$ cat src/rtl/data_receiver.sv
// data_receiver: rebuilds 40-bit words from a byte stream, LSB byte first.
// Latency: dataOut and data_valid update one cycle after the clock edge that samples the last byte.
// Backpressure: none. Every byte_valid cycle is accepted, and nothing upstream is ever stalled.
//
// Optional feature: define DATA_RECEIVER_CHECKSUM_EN to turn on checksum mode.
// In that mode each word is followed by a sixth byte holding the XOR of bytes 1..5.
//
// Ports:
//   clk            system clock; all state changes on the rising edge
//   rst            asynchronous, active-low reset
//   byte_in        received byte from the UART receiver
//   byte_valid     single-cycle strobe qualifying byte_in (held high = one byte per cycle)
//   dataOut        last complete word (registered); partial words are never visible here
//   data_valid     one-cycle pulse when dataOut updates
//   timeout        one-cycle pulse when a partial word is dropped after too long an idle gap
//   checksum_error one-cycle pulse on a checksum mismatch; constant 0 without checksum mode
//   byte_count     bytes held for the word in progress (0..5)
module data_receiver #(
  // Maximum idle cycles allowed between bytes of one word (2..65535)
  parameter int unsigned TIMEOUT_CYCLES = 1000
) (
  input  logic        clk,
  input  logic        rst,
  input  logic [7:0]  byte_in,
  input  logic        byte_valid,
  output logic [39:0] dataOut,
  output logic        data_valid,
  output logic        timeout,
  output logic        checksum_error,
  output logic [2:0]  byte_count
);

  // The idle counter counts edges with no byte while a word is open.
  // When it already holds TIMEOUT_CYCLES-1 and yet another empty edge arrives, the word is dropped.
  // As a result, a byte that lands exactly on that edge still wins.
  localparam logic [15:0] IDLE_LIMIT = 16'(TIMEOUT_CYCLES - 1);

`ifdef DATA_RECEIVER_CHECKSUM_EN
  typedef enum logic [1:0] {
    IDLE    = 2'd0,
    COLLECT = 2'd1,
    CHECK   = 2'd2
  } state_t;
`else
  typedef enum logic [0:0] {
    IDLE    = 1'b0,
    COLLECT = 1'b1
  } state_t;
`endif

  state_t      state;
  logic [39:0] word;       // byte store for the word in progress
  logic [15:0] idle_cnt;
  logic        idle_expired;

  assign idle_expired = (idle_cnt == IDLE_LIMIT);

`ifdef DATA_RECEIVER_CHECKSUM_EN
  logic [7:0] csum;        // running XOR of the bytes stored so far
  logic       csum_err;
  assign checksum_error = csum_err;
`else
  assign checksum_error = 1'b0;
`endif

  always_ff @(posedge clk or negedge rst) begin
    if (!rst) begin
      state      <= IDLE;
      word       <= '0;
      idle_cnt   <= '0;
      byte_count <= '0;
      dataOut    <= '0;
      data_valid <= 1'b0;
      timeout    <= 1'b0;
`ifdef DATA_RECEIVER_CHECKSUM_EN
      csum       <= '0;
      csum_err   <= 1'b0;
`endif
    end else begin
      // Status flags are pulses and default low every cycle.
      data_valid <= 1'b0;
      timeout    <= 1'b0;
`ifdef DATA_RECEIVER_CHECKSUM_EN
      csum_err   <= 1'b0;
`endif
      case (state)
        IDLE: begin
          idle_cnt <= '0;
          if (byte_valid) begin
            word[7:0]  <= byte_in;
            byte_count <= 3'd1;
            state      <= COLLECT;
`ifdef DATA_RECEIVER_CHECKSUM_EN
            csum       <= byte_in;
`endif
          end
        end

        COLLECT: begin
          if (byte_valid) begin
            idle_cnt <= '0;
            case (byte_count)
              3'd1:    word[15:8]  <= byte_in;
              3'd2:    word[23:16] <= byte_in;
              3'd3:    word[31:24] <= byte_in;
              default: word[39:32] <= byte_in;
            endcase
`ifdef DATA_RECEIVER_CHECKSUM_EN
            csum <= csum ^ byte_in;
            if (byte_count == 3'd4) begin
              // All five data bytes are held. Wait for the checksum byte before publishing.
              byte_count <= 3'd5;
              state      <= CHECK;
            end else begin
              byte_count <= byte_count + 3'd1;
            end
`else
            if (byte_count == 3'd4) begin
              // The fifth byte goes straight into the output, because the store has no copy of it yet.
              dataOut    <= {byte_in, word[31:0]};
              data_valid <= 1'b1;
              byte_count <= 3'd0;
              state      <= IDLE;
            end else begin
              byte_count <= byte_count + 3'd1;
            end
`endif
          end else if (idle_expired) begin
            timeout    <= 1'b1;
            byte_count <= 3'd0;
            idle_cnt   <= '0;
            state      <= IDLE;
          end else begin
            idle_cnt <= idle_cnt + 16'd1;
          end
        end

`ifdef DATA_RECEIVER_CHECKSUM_EN
        CHECK: begin
          if (byte_valid) begin
            idle_cnt   <= '0;
            byte_count <= 3'd0;
            state      <= IDLE;
            if (byte_in == csum) begin
              dataOut    <= word;
              data_valid <= 1'b1;
            end else begin
              csum_err <= 1'b1;
            end
          end else if (idle_expired) begin
            timeout    <= 1'b1;
            byte_count <= 3'd0;
            idle_cnt   <= '0;
            state      <= IDLE;
          end else begin
            idle_cnt <= idle_cnt + 16'd1;
          end
        end
`endif

        default: begin
          idle_cnt   <= '0;
          byte_count <= 3'd0;
          state      <= IDLE;
        end
      endcase
    end
  end

endmodule

$ cat config.mk
export PLATFORM = asap7
export DESIGN_NAME = data_receiver
export DESIGN_NICKNAME = d
export VERILOG_FILES = /design/src/rtl/data_receiver.sv
export SDC_FILE = /design/constraint.sdc
export NUM_CORES = 1
export LEC_CHECK = 0
export ABC_AREA = 1
export BUFFER_PORTS_ARGS = -buffer_cell BUFx4_ASAP7_75t_R
export CORE_ASPECT_RATIO = 1.1
export CORE_MARGIN = 2
export CORE_UTILIZATION = 53
export CORNER = TC
export CTS_CLUSTER_DIAMETER = 8
export DETAILED_ROUTE_END_ITERATION = 7
export PLACE_DENSITY = 0.75
export SETUP_SLACK_MARGIN = 30.0
export SLEW_MARGIN = 20
export SYNTH_ARGS = -nofsm -noshare
export SYNTH_HDL_FRONTEND = slang
export SYNTH_SLANG_ARGS = --single-unit
$ cat constraint.sdc
# times in ps, capacitances in fF
create_clock -name clk -period 305 [get_ports clk]
set_input_delay 61 -clock clk [delete_from_list [all_inputs] [get_ports clk]]
set_output_delay 61 -clock clk [all_outputs]
set_load 1 [all_outputs]
; Word-level counts from Yosys, hierarchy flattened
; Index checks and enable logic that the tools add are counted.
[word_totals]
register_bits = 94
latchBits = 0
mem_bits_rw = 0
romBits = 0
word_cells = 45
n_memories = 0
[classes]
n_addsub = 2
multipliers = 0
n_div = 0
n_lt_le_gt_ge = 0
eq_ne = 7
n_shift = 0
muxes = 19
bitwise = 1
n_reduce_logical = 6
[op_table]
columns = op, count
row1 = $mux 16, 2
row2 = $pmux 16 s2, 1
row3 = $add 16x1->16 const B, 1
row4 = $eq 16x10->1 const B, 1
row5 = $mux 3, 4
row6 = $reduce_and 3->1, 4
row7 = $mux 1, 10
row8 = $eq 3x2->1 const B, 2
row9 = $pmux 3 s2, 1
row10 = $reduce_and 2->1, 2
row11 = $add 3x1->3 const B, 1
row12 = $eq 3x1->1 const B, 1
row13 = $eq 3x3->1 const B, 1
row14 = $ne 3x2->1 const B, 1
row15 = $ne 2x2->1 const B, 1
row16 = $pmux 1 s2, 1
row17 = $not 1->1, 1

; Logic depth before layout (Yosys ltp)
; Gate-level depths: netlist of the first run.
[logic_depth]
ltp_word = 4
mapped_depth = 8
mapped_depth_nobuf = 7

; Worst setup path before layout of the first run
; Ideal clock, no wire load.
[synth_path]
kind = register -> register
from = register byte_count[1]
to = register dataOut[2]
setup_time_ps = 18.8
arrival_time_ps = 228.1
path_slack_ps = 58.1
stages_incl_launch_ff = 8
n_path_buf = 2
path_cell_list = DFFASRHQNx1 > NAND2x1 > NOR2x1 > AND2x2 > BUFx6f > BUFx12f > NAND2x1 > OA21x2
[synth_between]
elab_chain_cells = 2
[synth_rtl]
columns = item, line
row1 = start: declaration, 30  ; output logic [2:0] byte_count
row2 = start signal: assignment, 125  ; byte_count <= byte_count + 3'd1;
row3 = $eq 3x3->1, 118  ; if (byte_count == 3'd4) begin
row4 = $reduce_and 3->1 (no line), n/a
row5 = end signal: assignment, 120  ; dataOut <= {byte_in, word[31:0]};
row6 = end: declaration, 26  ; output logic [39:0] dataOut,
; No other way between the ends.
; A chain may end at the register's enable or synchronous reset.

; Final worst setup path of the first run
[layout_path]
from = register byte_count[0]
to = register dataOut[26]
; Same word-level chain as after synthesis.

==> out/metrics.yaml, run 1 <==
p_per_area_nw_per_um2: 18000
die_x_um: 14.6
status: "finished, final reports clean"
max-slew-margin-rel_pct: 62.6
syn2layout_area_growth_pct: 19.4
gp_congestion: 0.565
grt_pass1_wl_um: 1840
first_iter_violations: 106
io_buffers: 55
wirelength_um: 1130
vias: 3981
die_area_sq_um: 229
drt-m2-wl_um: 428
crit_chain: "NAND2x1 > NOR2x1 > AND2x2 > BUFx10 > NAND2x1 > OA21x2"
place_hpwl_um: 825
worstSetupPathType: "reg2reg"
cp_common_cell: "NAND2x1"
cts_sinks: 94
final_util_pct: 65.6
initial_core_util_pct: 55.0
antenna_left: 0
r2r_cells: 6
drt_pass1_iterations: 4
slew_viol_final: 0
startpoint_type: "flop"
cts_made_buffers: 9
vias_per_cell: 5.92
die-height_um: 15.7
cpMaxStageDelayCell: "DFFASRHQNx1"
wl_m4_um: 95
ys_seq_area_share_pct: 54.3
drive_gt1_share_pct: 27.9
power.switching_mw: 0.428
pre_cts_ws_ps: 44.6
p_leak_nw: 51.0
cts_tree: "done"
hp-class: "in2async"
cts-hold-fix-buffers: 0
htreeDepth: 3
ctsResizeCount: 0
synthCells: 428
finalHoldViolCount: 0
p_sw_share_pct: 30.3
grt_start_max_net_pins: 62
power_frac_comb_pct: 39.3
cap_violations: 0
post_drt_wl_per_cell_um: 1.68
post-route-drc-count: 0
cts_setup_buffers: 0
arrival_ps: 321
vdd_ir_drop_max_mv: 8.73
cp-startpoint: "byte_count[0]"
clock_path_buffers: 2
r2r_start: "byte_count[0]"
endpoint_kind: "flop"
synth-seq-cells: 94
slowest_delay_ps: 71
netlist_area_sq_um: 65.6
ys_warn_count: 1
period_share_pct: 89.6
worstMarginPinSlew_ps: 120
cts-root-buf: "BUFx4"
fmax_mhz: 3660
core_sq_um: 119
cp.required_ps: 353
io_pins: 57
first_global_vias: 3681
highest_layer: "M5"
p_int_mw: 0.984
min_period_ps: 273
setup_slack_ps: 31.8
gr-total-overflow: 0
avgSynthCellArea_sq_um: 0.153
cp_max_fo: 61
clock_skew_ps: 4.28
nets: 594
diodes: 0
clk_pin_slew_ps: 27
setup_tns_ps: 0
worstSkewPairLatency_ps: 65
pwr-share-seq_pct: 44.5
finalSetupViolCount: 0
grtUsageTotal_pct: 6.19
route.m3.wl_um: 568
p_clk_share_pct: 16.1
netlist-cell-type-count: 29
rsz0062_at_grt: "no"
rows: 42
==> power by group through the flow <==
stage               Clock [mW]  Combinational [mW]  Sequential [mW]
finish                   0.228               0.555            0.629
global route             0.245               0.588            0.638
CTS                      0.232               0.549            0.633
detailed placement           0               0.546            0.644
global placement             0               0.540            0.643
floorplan                    0               0.370            0.634
==> critical path, delay by kind of cell, from the launching register on <==
family	cells	cell delay, ps
buf+inv	1	33
simple gates	4	100
flops	1	71
compound gates	1	25
==> cell families (layout without fill, tap and decap cells) <==
kind of cell / Yosys count / after routing / synth area share (%)
compound gates: 90 / 90 / 13.9
xor+xnor: 4 / 4 / 0.977
buf+inv: 87 / 154 / 9.15
flops: 94 / 94 / 54.3
other cells: 2 / 95 / 0.133
simple gates: 151 / 151 / 21.5
==> cell usage after synthesis, drive strengths merged <==
cell	count	share of area [%]
DFFASRHQN	94	54
NAND2	69	9.4
INV	68	4.8
NOR2	53	7.4
OA21	49	7.6
AO21	26	3.6
BUF	19	4.4
AND3	8	1.1
OAI21	8	1.4
AND2	7	0.93
AOI21	6	1.1
NAND3	4	0.98
XOR2	4	0.98
NOR3	3	0.73
OR3	3	0.40
OR4	3	0.47
AND4	1	0.16
AOI211	1	0.27
TIEHI	1	0.067
TIELO	1	0.067
==> cell usage in the layout, fill, tap and decap left out, types with 3 or more instances in the layout <==
| cell | n |
|---|---|
| NAND2x1 | 67 |
| AO21x2 | 4 |
| INVx2 | 6 |
| DFFASRHQNx1 | 94 |
| BUFx3 | 12 |
| TIEHIx1 | 94 |
| XOR2x2 | 4 |
| OAI21x1 | 8 |
| BUFx10 | 3 |
| OR3x1 | 3 |
| NAND3x1 | 4 |
| OA21x2 | 49 |
| AO21x1 | 22 |
| BUFx4 | 64 |
| NOR2x2 | 4 |
| OR4x1 | 3 |
| NOR2x1 | 49 |
| AND2x2 | 7 |
| NOR3x1 | 3 |
| INVx1 | 60 |
| AND3x1 | 8 |
| AOI21x1 | 6 |
==> area by class of cell <==
class | count | area (sq um)
clock inverter | 1 | 0.102
clock buffer | 15 | 1.82
tie | 95 | 4.16
multi-input combinational | 245 | 23.9
fill | 635 | 41.1
tap | 84 | 2.45
timing repair buffer | 70 | 7.16
sequential | 94 | 35.6
inverter | 68 | 3.12
==> flip-flops by register name, summed over array words and instances (netlist names) <==
register,count
dataOut,40
byte_count,3
timeout,1
data_valid,1
word,32
idle_cnt,16
state,1
==> worst paths after layout <==
kind | end | slack, ps
max in group asynchronous | word[6] | 189
min reg2reg | dataOut[13] | 67
max | dataOut[26] | 32
min in group clk | word[29] | 27
max reg2reg | dataOut[26] | 32
min | dataOut[9] | 13
==> routing by layer <==
layer	vias up	GRT usage, %
M7	-	0
M6	0	0
M5	0	2.05
M4	46	1.90
M3	183	12.5
M2	2222	13.8
M1	1530	-
==> stage by stage <==
step                total power [mW]  cells  instance area [sq um]  hold WS [ps]
floorplan                       1.00    521                   69.7          39.8
global placement                1.18    650                   75.8          71.7
detailed placement              1.19    650                   75.8          71.8
CTS                             1.41    666                   77.8          13.4
global route                    1.47    672                   78.4          11.5
finish                          1.41    672                   78.4          13.2
Power figures use the tool's default switching activity.
==> inputs of run 2 (changes only) <==
Settings changed: SETUP_SLACK_MARGIN 30.0 to 40.0.
==> run 2 against run 1 <==
Net effect: register-to-register slack better by 2 ps; clock-buffer cell count unchanged; non-clock buffer count up 4; first-iteration DRC count increased by 20%; critical path depth stayed put; hold slack lost 0.35 ps; die area unchanged.
==> out/metrics.yaml, run 2 (synthesized netlist as in run 1, its figures left out) <==
nets: 598  # was 594
vias: 4023  # was 3981
post_drt_wl_per_cell_um: 1.68  # about the same
finalHoldViolCount: 0  # unchanged
top_register: "dataOut"  # unchanged
diodes: 0  # unchanged
drt-m2-wl_um: 426  # was 428 um
max-slew-margin-rel_pct: 62.5  # was 62.6%
worstSetupPathType: "reg2reg"  # unchanged
crit_chain: "NAND2x1 > NOR2x1 > AND2x2 > BUFx12f > NAND2x2 > OA21x2"  # was NAND2x1 > NOR2x1 > AND2x2 > BUFx10 > NAND2x1 > OA21x2
vias_per_cell: 5.95  # was 5.92
io_pins: 57  # unchanged
die_x_um: 14.6  # unchanged
p_leak_nw: 51.8  # was 51.0 nW
final_util_pct: 66.0  # was 65.6%
final_cell_mix: "DFFASRHQNx1 (94), TIEHIx1 (94), NAND2x1 (66), BUFx4 (64), INVx1 (60)"  # was DFFASRHQNx1 (94), TIEHIx1 (94), NAND2x1 (67), BUFx4 (64), INVx1 (60)
slew_viol_final: 0  # unchanged
reg_top3: "dataOut (40), word (32), idle_cnt (16)"  # unchanged
cts_sinks: 94  # unchanged
cts-root-buf: "BUFx4"  # unchanged
post-route-drc-count: 0  # unchanged
placed_area_sq_um: 75.8  # unchanged
p_int_mw: 0.993  # was 0.984 mW
multi_input_area_sq_um: 24.0  # was 23.9 sq um
pwr-share-seq_pct: 44.1  # was 44.5%
core_sq_um: 119  # unchanged
fmax_mhz: 3690  # was 3660 MHz
fin_total_pwr_mw: 1.43  # was 1.41 mW
status: "finished, final reports clean"  # unchanged
clock_path_buffers: 2  # unchanged
worstMarginPinSlew_ps: 120  # about the same
gp_congestion: 0.565  # unchanged
first_iter_violations: 127  # was 106
vdd_ir_drop_max_mv: 8.79  # was 8.73 mV
clock_skew_ps: 4.33  # was 4.28 ps
die-height_um: 15.7  # unchanged
wl_m4_um: 97  # was 95 um
ff_latch_area_sq_um: 35.6  # unchanged
route.m3.wl_um: 577  # was 568 um
grtUsageTotal_pct: 6.23  # was 6.19%
clk_pin_slew_ps: 27  # about the same
cts_made_buffers: 9  # unchanged
p_per_area_nw_per_um2: 18100  # was 18000 nW/um^2
setup_tns_ps: 0  # unchanged
cts-hold-fix-buffers: 0  # unchanged
cp_max_fo: 61  # unchanged
drt_pass1_iterations: 4  # unchanged
worstSkewPairLatency_ps: 65  # about the same
p_clk_share_pct: 16.0  # was 16.1%
n_fill_cell: 633  # was 635
cpMaxStageDelayCell: "DFFASRHQNx1"  # unchanged
cts_tree: "done"  # unchanged
cap_violations: 0  # unchanged
min_period_ps: 271  # was 273 ps
slowest_delay_ps: 71  # about the same
largest_register_ffs: 40  # unchanged
drive_gt1_share_pct: 28.5  # was 27.9%
initial_core_util_pct: 55.0  # unchanged
cp.required_ps: 353  # about the same
power.switching_mw: 0.433  # was 0.428 mW
grt_start_max_net_pins: 62  # unchanged
antenna_left: 0  # unchanged
first_global_vias: 3696  # was 3681
io_buffers: 55  # unchanged
period_share_pct: 88.8  # was 89.6%
htreeDepth: 3  # unchanged
endpoint_kind: "flop"  # unchanged
rows: 42  # unchanged
p_sw_share_pct: 30.4  # was 30.3%
die_area_sq_um: 229  # unchanged
grt_pass1_wl_um: 1850  # was 1840 um
stdcell_area_sq_um: 78.8  # was 78.4 sq um
power_frac_comb_pct: 39.9  # was 39.3%
gr-total-overflow: 0  # unchanged
place_hpwl_um: 825  # unchanged
wirelength_um: 1140  # was 1130 um
hp-class: "in2async"  # unchanged
startpoint_type: "flop"  # unchanged
finalSetupViolCount: 0  # unchanged
syn2layout_area_growth_pct: 20.1  # was 19.4%
arrival_ps: 319  # was 321 ps
rsz0062_at_grt: "no"  # unchanged
==> run 2: cell count changes in the layout (fill, tap and decap cells not counted) <==
cell / change
INVx2: -1
BUFx10: -1
BUFx12f: +1
INVx4: +1
BUFx3: +4
NAND2x1: -1
NAND2x2: +1
==> run 2: critical path: cells and delay by family, from the launching register on <==
kind	cells	cell delay [ps]
AND/OR/NAND/NOR	4	103
flip-flops	1	71
buffers and inverters	1	25
AO/OA/AOI/OAI	1	25
==> run 2: layout make-up <==
cell class	instances	share of cell area, %
sequential	94	45.2
multi-input combinational	245	30.4
timing repair buffer	74	9.60
tie	95	5.27
inverter	68	3.99
tap	84	3.11
clock buffer	15	2.31
clock inverter	1	0.129
==> run 2: through the flow <==
step,hold WS [ps],worst slack [ps],cells
6_report,12.9,34.1,676
5_1_grt,11.5,38.4,676
3_5_place_dp,71.8,44.6,650
3_3_place_gp,71.7,51.1,650
4_1_cts,13.4,41.7,667
2_1_floorplan,39.8,58.1,521
==> run 2: worst paths after layout <==
path / end / from / slack [ps] / cells after the start
setup / recovery: dataOut[26] / byte_count[0] / 34 / 6
hold / removal: dataOut[9] / rst / 13 / 1
setup reg to reg: dataOut[26] / byte_count[0] / 34 / 6
hold reg to reg: dataOut[13] / word[13] / 67 / 2
max in group asynchronous: word[6] / rst / 189 / 2
min in group clk: word[29] / byte_in[5] / 27 / 2
==> run 2: layer usage <==
layer | share of wire, % | track usage [%]
M3 | 51 | 12.6
M6 | 0 | 0
M4 | 8.5 | 1.90
M5 | 3.2 | 2.06
M7 | 0 | 0
M2 | 37 | 13.9
==> run 2: power by group through the flow <==
stage                     clock network, mW  registers [mW]  logic [mW]
after floorplan                           0           0.634       0.370
after detailed placement                  0           0.644       0.546
after global routing                  0.245           0.638       0.601
after global placement                    0           0.643       0.540
after CTS                             0.232           0.631       0.553
final                                 0.228           0.630       0.568
==> run 2: what timing repair did <==
| item | CTS | global route |
|---|---|---|
| gates resized for setup | 0 | 4 |
| endpoints found under the setup margin | 1 | 41 |
| endpoints found under the hold margin | 0 | 0 |
| pin swaps | 0 | 3 |
| setup buffers | 1 | 9 |
==> inputs of run 3 (changes only) <==
--- a/config.mk
+++ b/config.mk
@@ -7,5 +7,5 @@
 export LEC_CHECK = 0
 export ABC_AREA = 1
-export BUFFER_PORTS_ARGS = -buffer_cell BUFx4_ASAP7_75t_R
+export BUFFER_PORTS_ARGS = -buffer_cell BUFx2_ASAP7_75t_R
 export CORE_ASPECT_RATIO = 1.1
 export CORE_MARGIN = 2
==> constraint.sdc (replaced) <==
# times in ps, capacitances in fF
create_clock -name clk -period 305 [get_ports clk]
set_input_delay 61 -clock clk [delete_from_list [all_inputs] [get_ports clk]]
set_output_delay 61 -clock clk [all_outputs]
set_load 5 [all_outputs]
==> run 3 against run 2 <==
Net effect: sequential share of layout area rose by 1.1 points; combinational power is 15% higher; sequential cell count is the same; power increased by 4.5%; sequential power barely moved; core utilization is 1.6 points lower; critical path depth is 1 higher; routed wire length is 1.6% lower; design area decreased by 2.3%; clock skew fell by 0.12 ps; final cell count did not move; via count shrank 1.8%.
==> out/metrics.yaml, run 3 (synthesized netlist as in run 1, its figures left out) <==
die_area_sq_um: 229  # unchanged
status: "finished, final reports clean"  # unchanged
cp-startpoint: "state"  # was byte_count[0]
nets: 599  # was 598
die-height_um: 15.7  # unchanged
initial_core_util_pct: 55.0  # unchanged
finalSetupViolCount: 0  # unchanged
p_per_area_nw_per_um2: 19400  # was 18100 nW/um^2
final_util_pct: 64.5  # was 66.0%
dpl.cell_count: 650  # unchanged
drive_gt1_share_pct: 28.4  # was 28.5%
clock_path_buffers: 2  # unchanged
cp_max_fo: 47  # was 61
gr-total-overflow: 0  # unchanged
slew_viol_final: 0  # unchanged
arrival_ps: 311  # was 319 ps
diodes: 0  # unchanged
clock_skew_ps: 4.21  # was 4.33 ps
worstSetupPathType: "reg2reg"  # unchanged
vdd_ir_drop_max_mv: 10.1  # was 8.79 mV
crit_chain: "INVx2 > NAND2x2 > INVx2 > AND2x2 > BUFx10 > NAND2x1 > OA21x2"  # was NAND2x1 > NOR2x1 > AND2x2 > BUFx12f > NAND2x2 > OA21x2
worstMarginPinSlew_ps: 109  # was 120 ps
hp-class: "in2async"  # unchanged
drt_pass1_iterations: 3  # was 4
slowest_delay_ps: 71  # about the same
reg2reg_slack_ps: 42  # was 34 ps
grt_start_max_net_pins: 63  # was 62
rows: 42  # unchanged
syn2layout_area_growth_pct: 17.3  # was 20.1%
fin_total_pwr_mw: 1.49  # was 1.43 mW
cp_common_cell: "INVx2"
cpMaxStageDelayCell: "DFFASRHQNx1"  # unchanged
cts-hold-fix-buffers: 0  # unchanged
worstSkewPairLatency_ps: 65  # about the same
finalHoldViolCount: 0  # unchanged
cap_violations: 0  # unchanged
endpoint_kind: "flop"  # unchanged
place_hpwl_um: 812  # was 825 um
cp.required_ps: 353  # about the same
first_global_vias: 3771  # was 3696
grtUsageTotal_pct: 6.17  # was 6.23%
setup_tns_ps: 0  # unchanged
io_pins: 57  # unchanged
die_x_um: 14.6  # unchanged
largest_register_ffs: 40  # unchanged
reg_top3: "dataOut (40), word (32), idle_cnt (16)"  # unchanged
cts-root-buf: "BUFx4"  # unchanged
final_cell_mix: "DFFASRHQNx1 (94), TIEHIx1 (94), NAND2x1 (67), INVx1 (60), BUFx2 (54)"  # was DFFASRHQNx1 (94), TIEHIx1 (94), NAND2x1 (66), BUFx4 (64), INVx1 (60)
gp_congestion: 0.548  # was 0.565
vias: 3952  # was 4023
clk_pin_slew_ps: 27  # about the same
max-slew-margin-rel_pct: 65.9  # was 62.5%
cts_made_buffers: 9  # unchanged
vias_per_cell: 5.85  # was 5.95
cts_sinks: 94  # unchanged
top_register: "dataOut"  # unchanged
post-route-drc-count: 0  # unchanged
cts_tree: "done"  # unchanged
post_drt_wl_per_cell_um: 1.66  # was 1.68 um
antenna_left: 0  # unchanged
first_iter_violations: 68  # was 127
r2r_start: "state"  # was byte_count[0]
htreeDepth: 3  # unchanged
startpoint_type: "flop"  # unchanged
min_period_ps: 263  # was 271 ps
stdcell_count: 676  # unchanged
regToRegEndpoint: "dataOut[3]"  # was dataOut[26]
grt_pass1_wl_um: 1850  # about the same
core_sq_um: 119  # unchanged
wirelength_um: 1120  # was 1140 um
period_share_pct: 86.1  # was 88.8%
rsz0062_at_grt: "no"  # unchanged
fmax_mhz: 3810  # was 3690 MHz
io_buffers: 55  # unchanged
r2r_cells: 7  # was 6
p_leak_nw: 48.6  # was 51.8 nW
## run 3: worst max-delay path: cells and delay by family (launching register included)
family / cells / cell delay (ps)
compound gates: 1 / 24
simple gates: 3 / 68
flops: 1 / 71
buf+inv: 3 / 62
## run 3: how the worst max path moves through the flow
stage,end,slack (ps),cells past startpoint
3_3_place_gp,dataOut[31],49,6
3_5_place_dp,dataOut[31],45,6
2_1_floorplan,dataOut[2],58,7
4_1_cts,byte_count[1],42,3
6_report,dataOut[3],42,7
5_1_grt,byte_count[0],40,2
## run 3: per-stage QoR
step	hold slack [ps]	area [sq um]	setup slack, ps
global placement	71.8	74.3	48.5
detailed placement	71.6	74.3	44.7
CTS	3.19	76.2	41.7
floorplan	39.8	69.7	57.9
finish	0.743	77.0	42.4
global route	1.87	77.0	39.8
## run 3: repair_timing
action | 4_1_cts | 5_1_grt
setup buffers | 3 | 8
endpoints found under the hold margin | 0 | 0
pin swaps | 0 | 1
resized for setup | 0 | 2
setup endpoints to repair | 3 | 22
## run 3: power breakdown
group	internal [mW]	switching, mW
Sequential	0.544	0.0859
Clock	0.0848	0.123
Combinational	0.288	0.365
## run 3: metal layers
metal | wire [um] | track usage, % | vias to the layer above
M7 | 0 | 0 | -
M1 | - | - | 1539
M6 | 0 | 0 | 0
M5 | 44 | 2.31 | 0
M4 | 88 | 1.76 | 45
M3 | 564 | 12.5 | 178
M2 | 424 | 13.5 | 2190
## run 3: cell type report
type                            instances  area (sq um)
Tie cell                               95          4.16
Tap cell                               84          2.45
Fill cell                             630          42.4
Clock buffer                           11          1.30
Sequential cell                        94          35.6
Timing Repair Buffer                   75          6.07
Clock inverter                          4         0.365
Inverter                               68          3.12
Multi-Input combinational cell        245          23.9
